[config.mk]
export PLATFORM = asap7
export DESIGN_NAME = fb_scanner
export DESIGN_NICKNAME = d
export VERILOG_FILES = /design/src/rtl/fb_scanner.sv
export SDC_FILE = /design/constraint.sdc
export NUM_CORES = 1
export LEC_CHECK = 0
export BUFFER_PORTS_ARGS = -buffer_cell BUFx2_ASAP7_75t_R
export CORE_MARGIN = 2
export CORE_UTILIZATION = 58
export CORNER = TC
export CTS_CLUSTER_SIZE = 20
export DETAILED_ROUTE_END_ITERATION = 10
export MAX_ROUTING_LAYER = M5
export PLACE_DENSITY = 0.94
export SLEW_MARGIN = 20
export SYNTH_ARGS = -nofsm -noshare
export SYNTH_HDL_FRONTEND = slang
export SYNTH_SLANG_ARGS = --single-unit
[constraint.sdc]
# times in ps, capacitances in fF
create_clock -name clk -period 405 [get_ports clk]
set_clock_uncertainty 20 [all_clocks]
set_input_delay 40.5 -clock clk [delete_from_list [all_inputs] [get_ports clk]]
set_output_delay 40.5 -clock clk [all_outputs]
set_load 1 [all_outputs]
[src/rtl/fb_scanner.sv]
// fb_scanner: scans a frame buffer as upper/lower panel halves and pushes
// interleaved 48-bit pixel words (8 px from each half) into the panel FIFO.
//
// Ports:
//   clk, rst_n                  clock, async active-low reset
//   frame_start, fb_base        frame request and buffer base word address
//   mem_rd, mem_addr            read request / word address
//   mem_ready                   memory accepts the request this cycle
//   mem_rvalid, mem_rdata       read return (pixel0 in [23:21])
//   fifo_we, fifo_wdata         FIFO write strobe / interleaved data
//   fifo_full                   FIFO back-pressure
//   vsync_out, busy, frame_done frame status to the panel controller
module fb_scanner #(
    parameter int WORDS_PER_LINE = 80,
    parameter int HALF_LINES     = 240,
    parameter int LOWER_OFFSET   = 19200
) (
    input  logic        clk,
    input  logic        rst_n,
    input  logic        frame_start,
    input  logic [15:0] fb_base,
    output logic        mem_rd,
    output logic [15:0] mem_addr,
    input  logic        mem_ready,
    input  logic        mem_rvalid,
    input  logic [23:0] mem_rdata,
    output logic        fifo_we,
    output logic [47:0] fifo_wdata,
    input  logic        fifo_full,
    output logic        vsync_out,
    output logic        busy,
    output logic        frame_done
);

    localparam int WW = (WORDS_PER_LINE > 1) ? $clog2(WORDS_PER_LINE) : 1;
    localparam int LW = (HALF_LINES > 1) ? $clog2(HALF_LINES) : 1;
    localparam logic [15:0]   LINE_STEP  = 16'(WORDS_PER_LINE);
    localparam logic [15:0]   LOWER_STEP = 16'(LOWER_OFFSET);
    localparam logic [WW-1:0] WORD_LAST  = WW'(WORDS_PER_LINE - 1);
    localparam logic [LW-1:0] LINE_LAST  = LW'(HALF_LINES - 1);

    typedef enum logic [2:0] {
        IDLE,
        REQ_U,
        WAIT_U,
        REQ_L,
        WAIT_L,
        PUSH
    } state_t;

    state_t          state;
    state_t          state_d;
    logic [15:0]     row_addr;
    logic [WW-1:0]   word;
    logic [LW-1:0]   line;
    logic [23:0]     upper;
    logic            accept;
    logic            frame_end;

    // Pixel k of each half lands side by side: upper RGB then lower RGB.
    function automatic logic [47:0] interleave(input logic [23:0] up,
                                               input logic [23:0] lo);
        logic [47:0] r;
        r = '0;
        for (int k = 0; k < 8; k++) begin
            r[47-6*k -: 3] = up[23-3*k -: 3];
            r[44-6*k -: 3] = lo[23-3*k -: 3];
        end
        return r;
    endfunction

    // A request coinciding with frame_done is dropped; the next IDLE cycle
    // is the first one that can start a new frame.
    assign accept    = (state == IDLE) && frame_start && !frame_done;
    assign frame_end = fifo_we && (word == WORD_LAST) && (line == LINE_LAST);

    always_comb begin
        state_d  = state;
        mem_rd   = 1'b0;
        mem_addr = '0;
        fifo_we  = 1'b0;
        unique case (state)
            IDLE: begin
                if (accept) state_d = REQ_U;
            end
            REQ_U: begin
                mem_rd   = 1'b1;
                mem_addr = row_addr + 16'(word);
                if (mem_ready) state_d = WAIT_U;
            end
            WAIT_U: begin
                if (mem_rvalid) state_d = REQ_L;
            end
            REQ_L: begin
                mem_rd   = 1'b1;
                mem_addr = row_addr + LOWER_STEP + 16'(word);
                if (mem_ready) state_d = WAIT_L;
            end
            WAIT_L: begin
                if (mem_rvalid) state_d = PUSH;
            end
            PUSH: begin
                if (!fifo_full) begin
                    fifo_we = 1'b1;
                    state_d = ((word == WORD_LAST) && (line == LINE_LAST))
                              ? IDLE : REQ_U;
                end
            end
            default: state_d = IDLE;
        endcase
    end

    always_ff @(posedge clk or negedge rst_n) begin
        if (!rst_n) state <= IDLE;
        else        state <= state_d;
    end

    always_ff @(posedge clk or negedge rst_n) begin
        if (!rst_n) begin
            row_addr   <= '0;
            word       <= '0;
            line       <= '0;
            upper      <= '0;
            fifo_wdata <= '0;
            vsync_out  <= 1'b0;
            busy       <= 1'b0;
            frame_done <= 1'b0;
        end else begin
            vsync_out  <= accept;
            frame_done <= frame_end;
            if (accept)         busy <= 1'b1;
            else if (frame_end) busy <= 1'b0;

            if (accept) begin
                row_addr <= fb_base;
                word     <= '0;
                line     <= '0;
            end else if (fifo_we) begin
                if (word == WORD_LAST) begin
                    word     <= '0;
                    line     <= line + LW'(1);
                    row_addr <= row_addr + LINE_STEP;
                end else begin
                    word <= word + WW'(1);
                end
            end

            if (state == WAIT_U && mem_rvalid)
                upper <= mem_rdata;
            if (state == WAIT_L && mem_rvalid)
                fifo_wdata <= interleave(upper, mem_rdata);
        end
    end

endmodule

---- After elaboration in Yosys (flattened, before gate mapping) ----
Cells that the tools add are included.
storage, ports and cells
  output and inout bits ................... 69
  register bits ........................... 109
  input bits .............................. 46
  logic and storage cells ................. 66
operators by class
  equality and inequality tests ........... 13
  add/sub/neg operators ................... 6
  reduce and logical (&&, ||, !) cells .... 15
  mux-type cells .......................... 23
operators with widths
  kind                    count
  $mux 16                 3
  $add 16x7->16           2
  $pmux 16 s2             1
  $mux 8                  3
  $mux 7                  3
  $mux 3                  6
  $pmux 3 s6              1
  $add 16x15->16 const B  1
  $add 16x7->16 const B   1
  $ne 2x2->1 const B      6
  $add 8x1->8 const B     1
  $eq 8x8->1 const B      1
  $add 7x1->7 const B     1
  $eq 7x7->1 const B      1
  $logic_and 1x1->1       7
  $eq 3x2->1 const B      2
  $eq 3x3->1 const B      2
  $mux 1                  6
  $reduce_and 6->1        1
  $reduce_bool 2->1       3
  $eq 3x1->1 const B      1
  $logic_not 3->1         1
  $reduce_and 2->1        1
  $reduce_or 2->1         1
  $logic_not 1->1         1

---- Longest topological paths before layout ----
Gate-level depths: netlist of run 1.
  depth in word-level cells ............... 6
  gate-level depth with buffers ........... 8
  depth with buffers taken out ............ 8

---- Worst setup path before layout of run 1 ----
Ideal clock, no wire load.
  path kind ............................... register to output
  start ................................... reg word[0]
  end ..................................... out mem_addr[10]
  path buffers ............................ 0
  stages on the path, launching flop included .. 9
  setup slack ............................. 35.0 ps
  arrival ................................. 309.5 ps
  required time ........................... 344.5 ps
  cell sequence ........................... DFFASRHQNx1 > NOR2x1 > FAx1 > MAJx2 > OAI21x1 > AOI211x1 > OR3x1 > AO221x1 > OA21x2
on the way
  word-level cells in the longest chain between the ends .. 2
  elaborated cells between the ends (all ways) .. 3
  classes of those cells .................. 2 x add/sub; 1 x mux
RTL lines
  item                              RTL line  text
  start, declared                   54        logic [WW-1:0] word;
  start signal, assigned            144       word <= word + WW'(1);
  $add 16x7->16 (on tied branches)  96, 88
  $pmux 16 s2 (*)                   82        unique case (state)
  end, declared                     23        output logic [15:0] mem_addr,
Mark *: on every way between the ends. The rest lies on a longest branch, timed or not.

---- Worst setup path in the final report of run 1 ----
  start ................................... reg word[0]
  end ..................................... out mem_addr[14]
Same word-level chain as after synthesis.

==> flow_summary.toml, run 1 <==
[outcome]
status = "finished, violations left"
violations = "negative setup slack"

[final_layout]
final_common_cell = "BUFx2"
stdcell_count = 1086
layout_common_cells = "BUFx2, DFFASRHQNx1, TIEHIx1"
fin_area_um2 = 118
n_antenna_cell = 0
layout-drive-gt1-share = 0.412
finalNetCount = 1038
fill_cells = 590
syn2layout_area_growth_pct = 30.9

[pwr]
peakVddDrop_v = 0.00407
power.density_mw_per_mm2 = 14300
total_power_w = 0.00168
p_leak_nw = 87.6

[synth]
synth_flop_cell = "DFFASRHQNx1"
yosysUniqueCellTypes = 34
yosysWarnings = 1
synthCells = 649
syn_avg_cell_area_um2 = 0.139
ys_seq_area_frac = 0.460
ys_ff_latch = 109
syn_area_um2 = 89.9
synthArstFlopShare = 1.00

[clock_tree]
clock-sinks = 109
clkLatencyLatePin_ps = 70
cts_buffer_depth = 2
path_clk_slew_ps = 34
cts_tree = "built"
cts.htree.levels = 3
clock-root-buffer = "BUFx4"
cts_made_buffers = 9

[place]
dpl-instance-area_um2 = 105
dp_slack_ps = 11.9
dp_hpwl_um = 1490
gp_congestion = 0.621
dp.cells = 951
io_buffer_count = 114

[setup_path]
critPathCaptureType = "primary output"
rrSetupSlack_ps = 15
crit_chain = "NOR2x1, FAx1, MAJx2, OAI21x1, AOI211x1, OR3x1, AND4x1, AO21x1, BUFx3"
cp_slowest_cell = "DFFASRHQNx1"
crit_required_ps = 345
worstRegToRegCells = 9
regToRegStartpoint = "word[0]"
critPathKind = "flop to primary output"
cp.arrival_ps = 395
startpoint_type = "flop"
slowest_delay_ps = 69
timing.rr.end = "row_addr[13]"
crit_fanout = 6

[sta]
setup_viol = 11
postLayoutSetupSlackWorst_ps = -50.7
hold_viol_final = 0
report.final.slew_viol_count = 0
grt_setup_unrepaired = "yes"
period_needed_ps = 456
max_slew.worst_pin.slew_ps = 194
final.period_utilization = 1.13
fin_tns_setup_ps = -354
timing.fmax_mhz = 2190
slew_headroom = 0.393

[floorplan]
start_util = 0.598
die_y_um = 16.5
placementRows = 45
die_w_um = 16.5
io_pins = 115
die-area_um2 = 271
core_um2 = 150

[detailed_routing]
wl_m2_um = 680
vias = 7551
route.detailed.drc = 0
via_per_inst = 6.95
dr.pass1.iters = 4
wl_per_cell_um = 2.15
top_layer_used = "M5"
antenna_left = 0
drt_iter0_drc = 305
wl_m4_um = 332
routed_wl_um = 2340
wl_m3_um = 1220

[global_route]
grt_max_degree = 73
grt_pass1_vias = 6786
grt_pass1_wl_um = 3380
grt_use_total = 0.126
grt_overflow = 0

[flow_run]
max-cap-violations = 0

[worst_hold_path]
whs_path_depth = 4
worstHoldStart = "mem_rdata[5]"
hold_path_end = "upper[5]"
hp-class = "primary input to flop"
[cells by family (layout without fill, tap and decap cells)]
group                      after synthesis  in the layout  share of synthesized area
buffers and inverters                  123            362                     0.0748
DFF                                    109            109                      0.460
and+or+nand+nor                        225            225                      0.231
xor gates and xnor gates                17             17                     0.0303
AOI/OAI and AO/OA                      171            171                      0.198
other                                    1            109                   0.000486
adders and majority gates                3              3                    0.00519
[worst max-delay path by stage]
stage	start	end	depth (start not counted)
after floorplan	word[0]	mem_addr[10]	8
after global routing	row_addr[1]	mem_addr[14]	9
after CTS	word[0]	mem_addr[14]	9
after detailed placement	word[1]	mem_addr[14]	9
after global placement	row_addr[1]	mem_addr[14]	9
final	word[0]	mem_addr[14]	9
[state kept, by name, summed over array words and instances, names as in the netlist]
register	count
fifo_wdata	48
upper	24
row_addr	16
line	8
word	7
state	3
busy	1
frame_done	1
vsync_out	1
[per-layer routing]
| layer | GRT usage | vias up |
|---|---|---|
| M7 | - | - |
| M6 | - | 0 |
| M5 | 0.0323 | 0 |
| M4 | 0.0223 | 95 |
| M3 | 0.206 | 733 |
| M2 | 0.207 | 3970 |
| M1 | - | 2753 |
[worst max-delay path, delay by kind of cell (launching register included)]
kind / cells / cell delay (ps)
compound gates: 3 / 83
fa+ha+maj: 2 / 63
buf+inv: 1 / 20
flops: 1 / 69
simple gates: 3 / 91
[through the flow]
step / util / hold slack (ps)
3_5_place_dp: 0.702 / 38.5
5_1_grt: 0.783 / -1.23
4_1_cts: 0.770 / 0.0344
6_report: 0.783 / 1.67
2_1_floorplan: - / -0.663
3_3_place_gp: 0.702 / 37.4
[cell type report]
cell class	count	area (um2)	share of cell area
multi-input cells	416	42.4	0.360
flip-flops and latches	109	41.3	0.351
repair buffers	264	21.0	0.179
tie cells	109	4.77	0.0405
inverters	82	3.60	0.0306
well taps	90	2.62	0.0223
clock buffers	10	1.09	0.00929
clock inverters	6	0.875	0.00743
[synth_stat cells (3+ instances only)]
cell | number | share of area
OAI22x1 | 4 | 0.0065
OA21x2 | 41 | 0.047
AO21x1 | 79 | 0.077
AND2x2 | 40 | 0.039
OA22x2 | 4 | 0.0065
AOI21x1 | 7 | 0.0091
XOR2x2 | 10 | 0.018
OA211x2 | 6 | 0.0078
XNOR2x2 | 7 | 0.012
NAND2x1 | 43 | 0.042
NAND3x1 | 3 | 0.0054
OR3x1 | 22 | 0.021
AO221x1 | 8 | 0.013
INVx1 | 82 | 0.040
OR2x2 | 9 | 0.0088
BUFx2 | 39 | 0.032
OAI21x1 | 10 | 0.013
NOR2x1 | 43 | 0.042
DFFASRHQNx1 | 109 | 0.46
AND3x1 | 27 | 0.026
AND4x1 | 12 | 0.014
OR5x1 | 5 | 0.0065
AO32x1 | 8 | 0.010
AND5x1 | 4 | 0.0052
OR4x1 | 13 | 0.015
[timing repair]
| action | 4_1_cts | 5_1_grt |
|---|---|---|
| setup buffers | 15 | 4 |
| hold endpoints to repair | 120 | 15 |
| setup endpoints to repair | 10 | 12 |
| gates resized for setup | 16 | 8 |
| pin swaps | 27 | 16 |
| hold buffers | 88 | 12 |
| gates cloned | 0 | 0 |
[power breakdown]
group	total (W)	leakage (nW)	switching, W	internal (W)
sequential	0.000592	18.4	0.0000978	0.000494
clock	0.000177	2.15	0.000119	0.0000588
combinational	0.000912	67.1	0.000446	0.000466
total	0.00168	87.6	0.000662	0.00102
Power figures use the tool's default switching activity.
==> run 2: changes to the inputs <==
--- a/config.mk
+++ b/config.mk
@@ -17,3 +17,4 @@
 export SYNTH_ARGS = -nofsm -noshare
 export SYNTH_HDL_FRONTEND = slang
 export SYNTH_SLANG_ARGS = --single-unit
+export TNS_END_PERCENT = 1
==> run 2 against run 1 <==
The run still ends with negative setup slack unresolved. Worst setup slack got worse by 2.6 ps. Utilization decreased by 0.87 points. Clock power about the same.
==> flow_summary.toml, run 2 (synthesis gave the netlist of run 1 again) <==
[detailed_routing]
via_per_inst = 7.01
routed_wl_um = 2320
route.detailed.drc = 0
drt_iter0_drc = 311
wl_m3_um = 1200
antenna_left = 0
wl_per_cell_um = 2.14
wl_m4_um = 305
vias = 7574
wl_m2_um = 704
dr.pass1.iters = 4

[outcome]
violations = "negative setup slack"
status = "finished, violations left"

[clock_tree]
path_clk_slew_ps = 35
clock-sinks = 109
cts.htree.levels = 3
cts_buffer_depth = 2
clkLatencyLatePin_ps = 69
clock-root-buffer = "BUFx4"
cts_made_buffers = 9
cts_tree = "built"

[final_layout]
n_antenna_cell = 0
top_regs = "fifo_wdata (48), upper (24), row_addr (16)"
finalNetCount = 1032
layout-drive-gt1-share = 0.403
fin_area_um2 = 116
stdcell_count = 1080
utilization = 0.775
final_common_cell = "BUFx2"
layout_common_cells = "BUFx2, DFFASRHQNx1, TIEHIx1"
syn2layout_area_growth_pct = 29.4
regMostFlops = "fifo_wdata"
largest_reg_flops = 48

[setup_path]
cpMostUsedCell = "AND4x1"
crit_fanout = 6
critPathKind = "flop to primary output"
slowest_delay_ps = 83
path_delay_family = "simple AND/OR/NAND/NOR gates"
cp_slowest_cell = "DFFASRHQNx1"
crit_chain = "XOR2x2, AND4x1, AOI211x1, OR3x1, AND4x1, AO21x1, BUFx3"
startpoint_type = "flop"
cp_num_buf_inv = 1
crit_required_ps = 345
critPathCaptureType = "primary output"
cp.arrival_ps = 398

[sta]
grt_setup_unrepaired = "yes"
setup_viol = 10
period_needed_ps = 458
max_slew.worst_pin.slew_ps = 193
postLayoutSetupSlackWorst_ps = -53.3
slew_headroom = 0.396
hold_viol_final = 0
final.period_utilization = 1.13
report.final.slew_viol_count = 0
timing.fmax_mhz = 2180
holdWs_ps = 3.20

[pwr]
power.density_mw_per_mm2 = 14300
p_leak_nw = 85.0
combPwrFrac = 0.536
p_clk_frac = 0.107
p_int_w = 0.00101
switching_share = 0.395
p_sw_w = 0.000656
p_seq_frac = 0.357
peakVddDrop_v = 0.00381

[global_route]
grt_max_degree = 73
grt_use_total = 0.123
grt_overflow = 0
grt_pass1_vias = 6634
grt_pass1_wl_um = 3320

[place]
gp_congestion = 0.621
dp_slack_ps = 11.9
io_buffer_count = 114
dpl-instance-area_um2 = 105
dp.cells = 951
dp_hpwl_um = 1490

[floorplan]
die_w_um = 16.5
placementRows = 45
core_um2 = 150
die-area_um2 = 271
die_y_um = 16.5
start_util = 0.598
io_pins = 115

[worst_hold_path]
hp-class = "primary input to flop"

[flow_run]
max-cap-violations = 0
==> run 2: cell types whose count changed in the layout (fill, tap and decap cells not counted) <==
cell,delta
NOR2x1,+1
NAND2x2,-3
BUFx3,-14
AND2x4,-2
AND5x2,-1
NOR2x2,-1
BUFx6f,-2
NAND2x1,+3
AND5x1,+1
BUFx2,+10
AND2x2,+2
==> run 2: stage by stage <==
| step | TNS, ps | total power (W) |
|---|---|---|
| 6_report | -427 | 0.00166 |
| 5_1_grt | -557 | 0.00172 |
| 4_1_cts | -420 | 0.00162 |
| 3_5_place_dp | 0 | 0.00143 |
| 3_3_place_gp | 0 | 0.00141 |
| 2_1_floorplan | 0 | 0.00120 |
==> run 2: final cells by class <==
class                      count  area [um2]
multi-input combinational    416        41.8
sequential                   109        41.3
fill                         634        33.9
timing repair buffer         258        20.3
tie                          109        4.77
inverter                      82        3.60
tap                           90        2.62
clock buffer                  10        1.09
clock inverter                 6       0.875
==> run 2: worst paths after layout <==
check                                       to  slack [ps]         start  cells past startpoint
worst max-delay path              mem_addr[14]         -53   row_addr[5]                      7
worst min-delay path                  upper[5]           3  mem_rdata[5]                      4
worst max register to register    row_addr[13]          12       word[1]                     10
worst min register to register            busy          37          busy                      1
max in group asynchronous                 busy         259         rst_n                      7
min in group asynchronous       fifo_wdata[11]           8         rst_n                      5
==> run 2: per-layer routing <==
layer / global-route usage / up-vias / share of wire
M2: 0.208 / 4007 / 0.30
M1: - / 2741 / -
M3: 0.199 / 728 / 0.52
M4: 0.0222 / 98 / 0.13
M7: - / - / 0
M5: 0.0305 / 0 / 0.047
M6: - / 0 / 0
==> run 2: power by group through the flow <==
stage / logic [W] / registers (W) / clock network [W]
floorplan: 0.000628 / 0.000575 / 0
global placement: 0.000818 / 0.000595 / 0
detailed placement: 0.000827 / 0.000599 / 0
CTS: 0.000860 / 0.000588 / 0.000175
global route: 0.000930 / 0.000600 / 0.000187
finish: 0.000890 / 0.000593 / 0.000179
==> run 2: timing repair <==
action	4_1_cts	5_1_grt
setup buffers	2	6
pin swaps	14	9
setup endpoints to repair	10	12
hold buffers	88	15
hold endpoints to repair	120	18
gates resized for setup	6	3
==> run 2: worst reg2reg max path: cells and delay by family (launching register included) <==
kind	cells	stage delay [ps]
flip-flops	1	66
AND/OR/NAND/NOR	3	132
buffers and inverters	4	86
AO/OA/AOI/OAI	3	75
==> run 3: changes to the inputs <==
--- a/config.mk
+++ b/config.mk
@@ -5,14 +5,16 @@
 export SDC_FILE = /design/constraint.sdc
 export NUM_CORES = 1
 export LEC_CHECK = 0
+export ABC_AREA = 1
 export BUFFER_PORTS_ARGS = -buffer_cell BUFx2_ASAP7_75t_R
 export CORE_MARGIN = 2
-export CORE_UTILIZATION = 58
+export CORE_UTILIZATION = 45
 export CORNER = TC
 export CTS_CLUSTER_SIZE = 20
 export DETAILED_ROUTE_END_ITERATION = 10
+export HOLD_SLACK_MARGIN = 3.0
 export MAX_ROUTING_LAYER = M5
-export PLACE_DENSITY = 0.94
+export PLACE_DENSITY = 0.78
 export SLEW_MARGIN = 20
 export SYNTH_ARGS = -nofsm -noshare
 export SYNTH_HDL_FRONTEND = slang
==> run 3 against run 2 <==
The flow still finishes with violations (negative setup slack). First-iteration DRC count decreased by 51%. Via count grew 1.1%. Routed wire length is 1.1% lower. Hold slack gained 6.3 ps. Sequential power fell by 3%. Final cell count rose by 13%. Worst setup slack gained 27 ps. Cell area up 9.4%. Clock power grew 8%. Critical path type unchanged. Largest cell class unchanged. Highest routed layer unchanged.
==> flow_summary.toml, run 3 <==
[final_layout]
layout-drive-gt1-share = 0.365
utilization = 0.610
syn2layout_area_growth_pct = 31.2
finalNetCount = 1153
regMostFlops = "fifo_wdata"
stdcell_count = 1217
final_common_cell = "BUFx2"
largest_reg_flops = 48
fin_area_um2 = 127
layout_common_cells = "BUFx2, DFFASRHQNx1, TIEHIx1"
n_antenna_cell = 0
top_regs = "fifo_wdata (48), upper (24), row_addr (16)"

[pwr]
p_clk_frac = 0.111
p_int_w = 0.00102
peakVddDrop_v = 0.00421
p_leak_nw = 95.3
p_sw_w = 0.000721
total_power_w = 0.00174
switching_share = 0.414
combPwrFrac = 0.558
p_seq_frac = 0.331
power.density_mw_per_mm2 = 13700

[sta]
grt_setup_unrepaired = "yes"
report.final.slew_viol_count = 0
setup_viol = 10
postLayoutSetupSlackWorst_ps = -26.1
timing.fmax_mhz = 2320
max_slew.worst_pin.slew_ps = 137
hold_viol_final = 0
period_needed_ps = 431
final.period_utilization = 1.06
slew_headroom = 0.571

[floorplan]
die_w_um = 18.7
placementRows = 53
start_util = 0.465
die-area_um2 = 349
die_y_um = 18.7
io_pins = 115
core_um2 = 209

[detailed_routing]
antenna_left = 0
dr.pass1.iters = 4
vias = 7661
routed_wl_um = 2290
route.detailed.drc = 0
drt_iter0_drc = 152
wl_per_cell_um = 1.88
via_per_inst = 6.29

[clock_tree]
clock-sinks = 109
path_clk_slew_ps = 38
cts_made_buffers = 9
cts.htree.levels = 3
cts_buffer_depth = 2
cts_tree = "built"
clock-root-buffer = "BUFx4"
clkLatencyLatePin_ps = 71

[synth]
ys_seq_area_frac = 0.426
yosysWarnings = 1
synthTopCellsByArea = "DFFASRHQNx1, NAND2x1, AO21x1"
syn_avg_cell_area_um2 = 0.132
synthTopCellsByCount = "DFFASRHQNx1, INVx1, NAND2x1"
synthArstFlopShare = 1.00
yosysUniqueCellTypes = 33
syn_area_um2 = 97.0
netlist.top_cell.by_area = "DFFASRHQNx1"
yosysMostFrequentCell = "DFFASRHQNx1"
ys_ff_latch = 109
synth_top_area_frac = 0.426
synthCells = 734
synth_flop_cell = "DFFASRHQNx1"

[worst_hold_path]
whs_path_depth = 3
hold_path_end = "vsync_out"
hp-class = "primary input to flop"
worstHoldStart = "frame_start"

[setup_path]
worstRegToRegCells = 6
critPathCaptureType = "primary output"
critPathKind = "flop to primary output"
crit_required_ps = 345
cp.arrival_ps = 371
startpoint_type = "flop"
crit_fanout = 5
regToRegStartpoint = "state[0]"
timing.rr.end = "row_addr[8]"
rrSetupSlack_ps = 41

[outcome]
status = "finished, violations left"
violations = "negative setup slack"

[global_route]
grt_pass1_vias = 7104
grt_pass1_wl_um = 3580
grt_overflow = 0
grt_use_total = 0.103
grt_max_degree = 73

[place]
dp.cells = 1039
dpl-instance-area_um2 = 111
gp_congestion = 0.655
io_buffer_count = 114
dp_hpwl_um = 1590

[flow_run]
max-cap-violations = 0
==> run 3: cell count changes in the layout (fill, tap and decap cells not counted), sizes merged, moves of 11 or more <==
cell	delta
AND2	-25
INV	+27
OAI21	+37
OR4	-11
AND3	+16
NAND2	+38
AND4	-11
NOR2	+39
AOI21	+19
BUF	+37
==> run 3: logic make-up after synthesis <==
| kind of cell | after synthesis | synth area share |
|---|---|---|
| compound gates | 201 | 0.215 |
| fa+ha+maj | 1 | 0.00210 |
| buf+inv | 154 | 0.0912 |
| simple gates | 249 | 0.233 |
| xor+xnor | 19 | 0.0323 |
| other cells | 1 | 0.000451 |
| flops | 109 | 0.426 |
==> run 3: worst max path at each step <==
stage                         to  slack (ps)  depth (start not counted)        start
floorplan           mem_addr[12]          55                          9  row_addr[0]
detailed placement   mem_addr[9]          27                          9      word[6]
CTS                 mem_addr[12]         -27                         10  row_addr[0]
finish              mem_addr[14]         -26                          9  row_addr[5]
global placement     mem_addr[9]          35                          8      word[6]
global route        mem_addr[14]         -41                          9  row_addr[5]
==> run 3: critical path, stage by stage, from the launching register on <==
cell and delay (ps):
DFFASRHQNx1 90, XOR2x2 53, NAND2x2 13, NAND2x1 18, OAI21x1 25, OAI21x1 29, AND2x2 27, OAI21x1 10
NAND2x1 14, BUFx3 18
==> run 3: cell type report <==
class	instances	area, um2
timing repair buffer	295	23.3
clock inverter	6	1.63
fill	1085	81.4
sequential	109	41.3
multi-input combinational	470	47.0
inverter	112	5.04
tie	109	4.77
clock buffer	10	1.09
tap	106	3.09
==> run 3: power by group through the flow <==
stage	clock (W)	sequential, W	combinational, W
finish	0.000194	0.000576	0.000973
detailed placement	0	0.000591	0.000841
global route	0.000204	0.000583	0.00102
floorplan	0	0.000560	0.000686
global placement	0	0.000589	0.000835
CTS	0.000195	0.000575	0.000960
==> run 3: what timing repair did <==
action | 4_1_cts | 5_1_grt
hold buffers | 123 | 1
resized for setup | 8 | 7
endpoints found under the hold margin | 115 | 1
pin swaps | 27 | 16
setup buffers | 31 | 5
setup endpoints to repair | 11 | 11
cloned | 0 | 0
==> run 3: stage by stage <==
| stage | setup TNS (ps) | setup slack (ps) | hold WS (ps) |
|---|---|---|---|
| 6_report | -225 | -26.1 | 9.55 |
| 5_1_grt | -348 | -41.2 | 6.47 |
| 4_1_cts | -219 | -26.5 | 3.08 |
| 3_5_place_dp | 0 | 27.3 | 37.1 |
| 3_3_place_gp | 0 | 35.5 | 37.3 |
| 2_1_floorplan | 0 | 55.4 | -0.663 |
==> run 3: layer usage <==
layer  wire (um)  share of wire  vias up  track usage
M4           234           0.10       97       0.0203
M6             0              0        0            -
M5            99          0.043        0       0.0261
M1             -              -     2953            -
M3          1160           0.51      443        0.166
M7             0              0        -            -
M2           792           0.35     4168        0.172
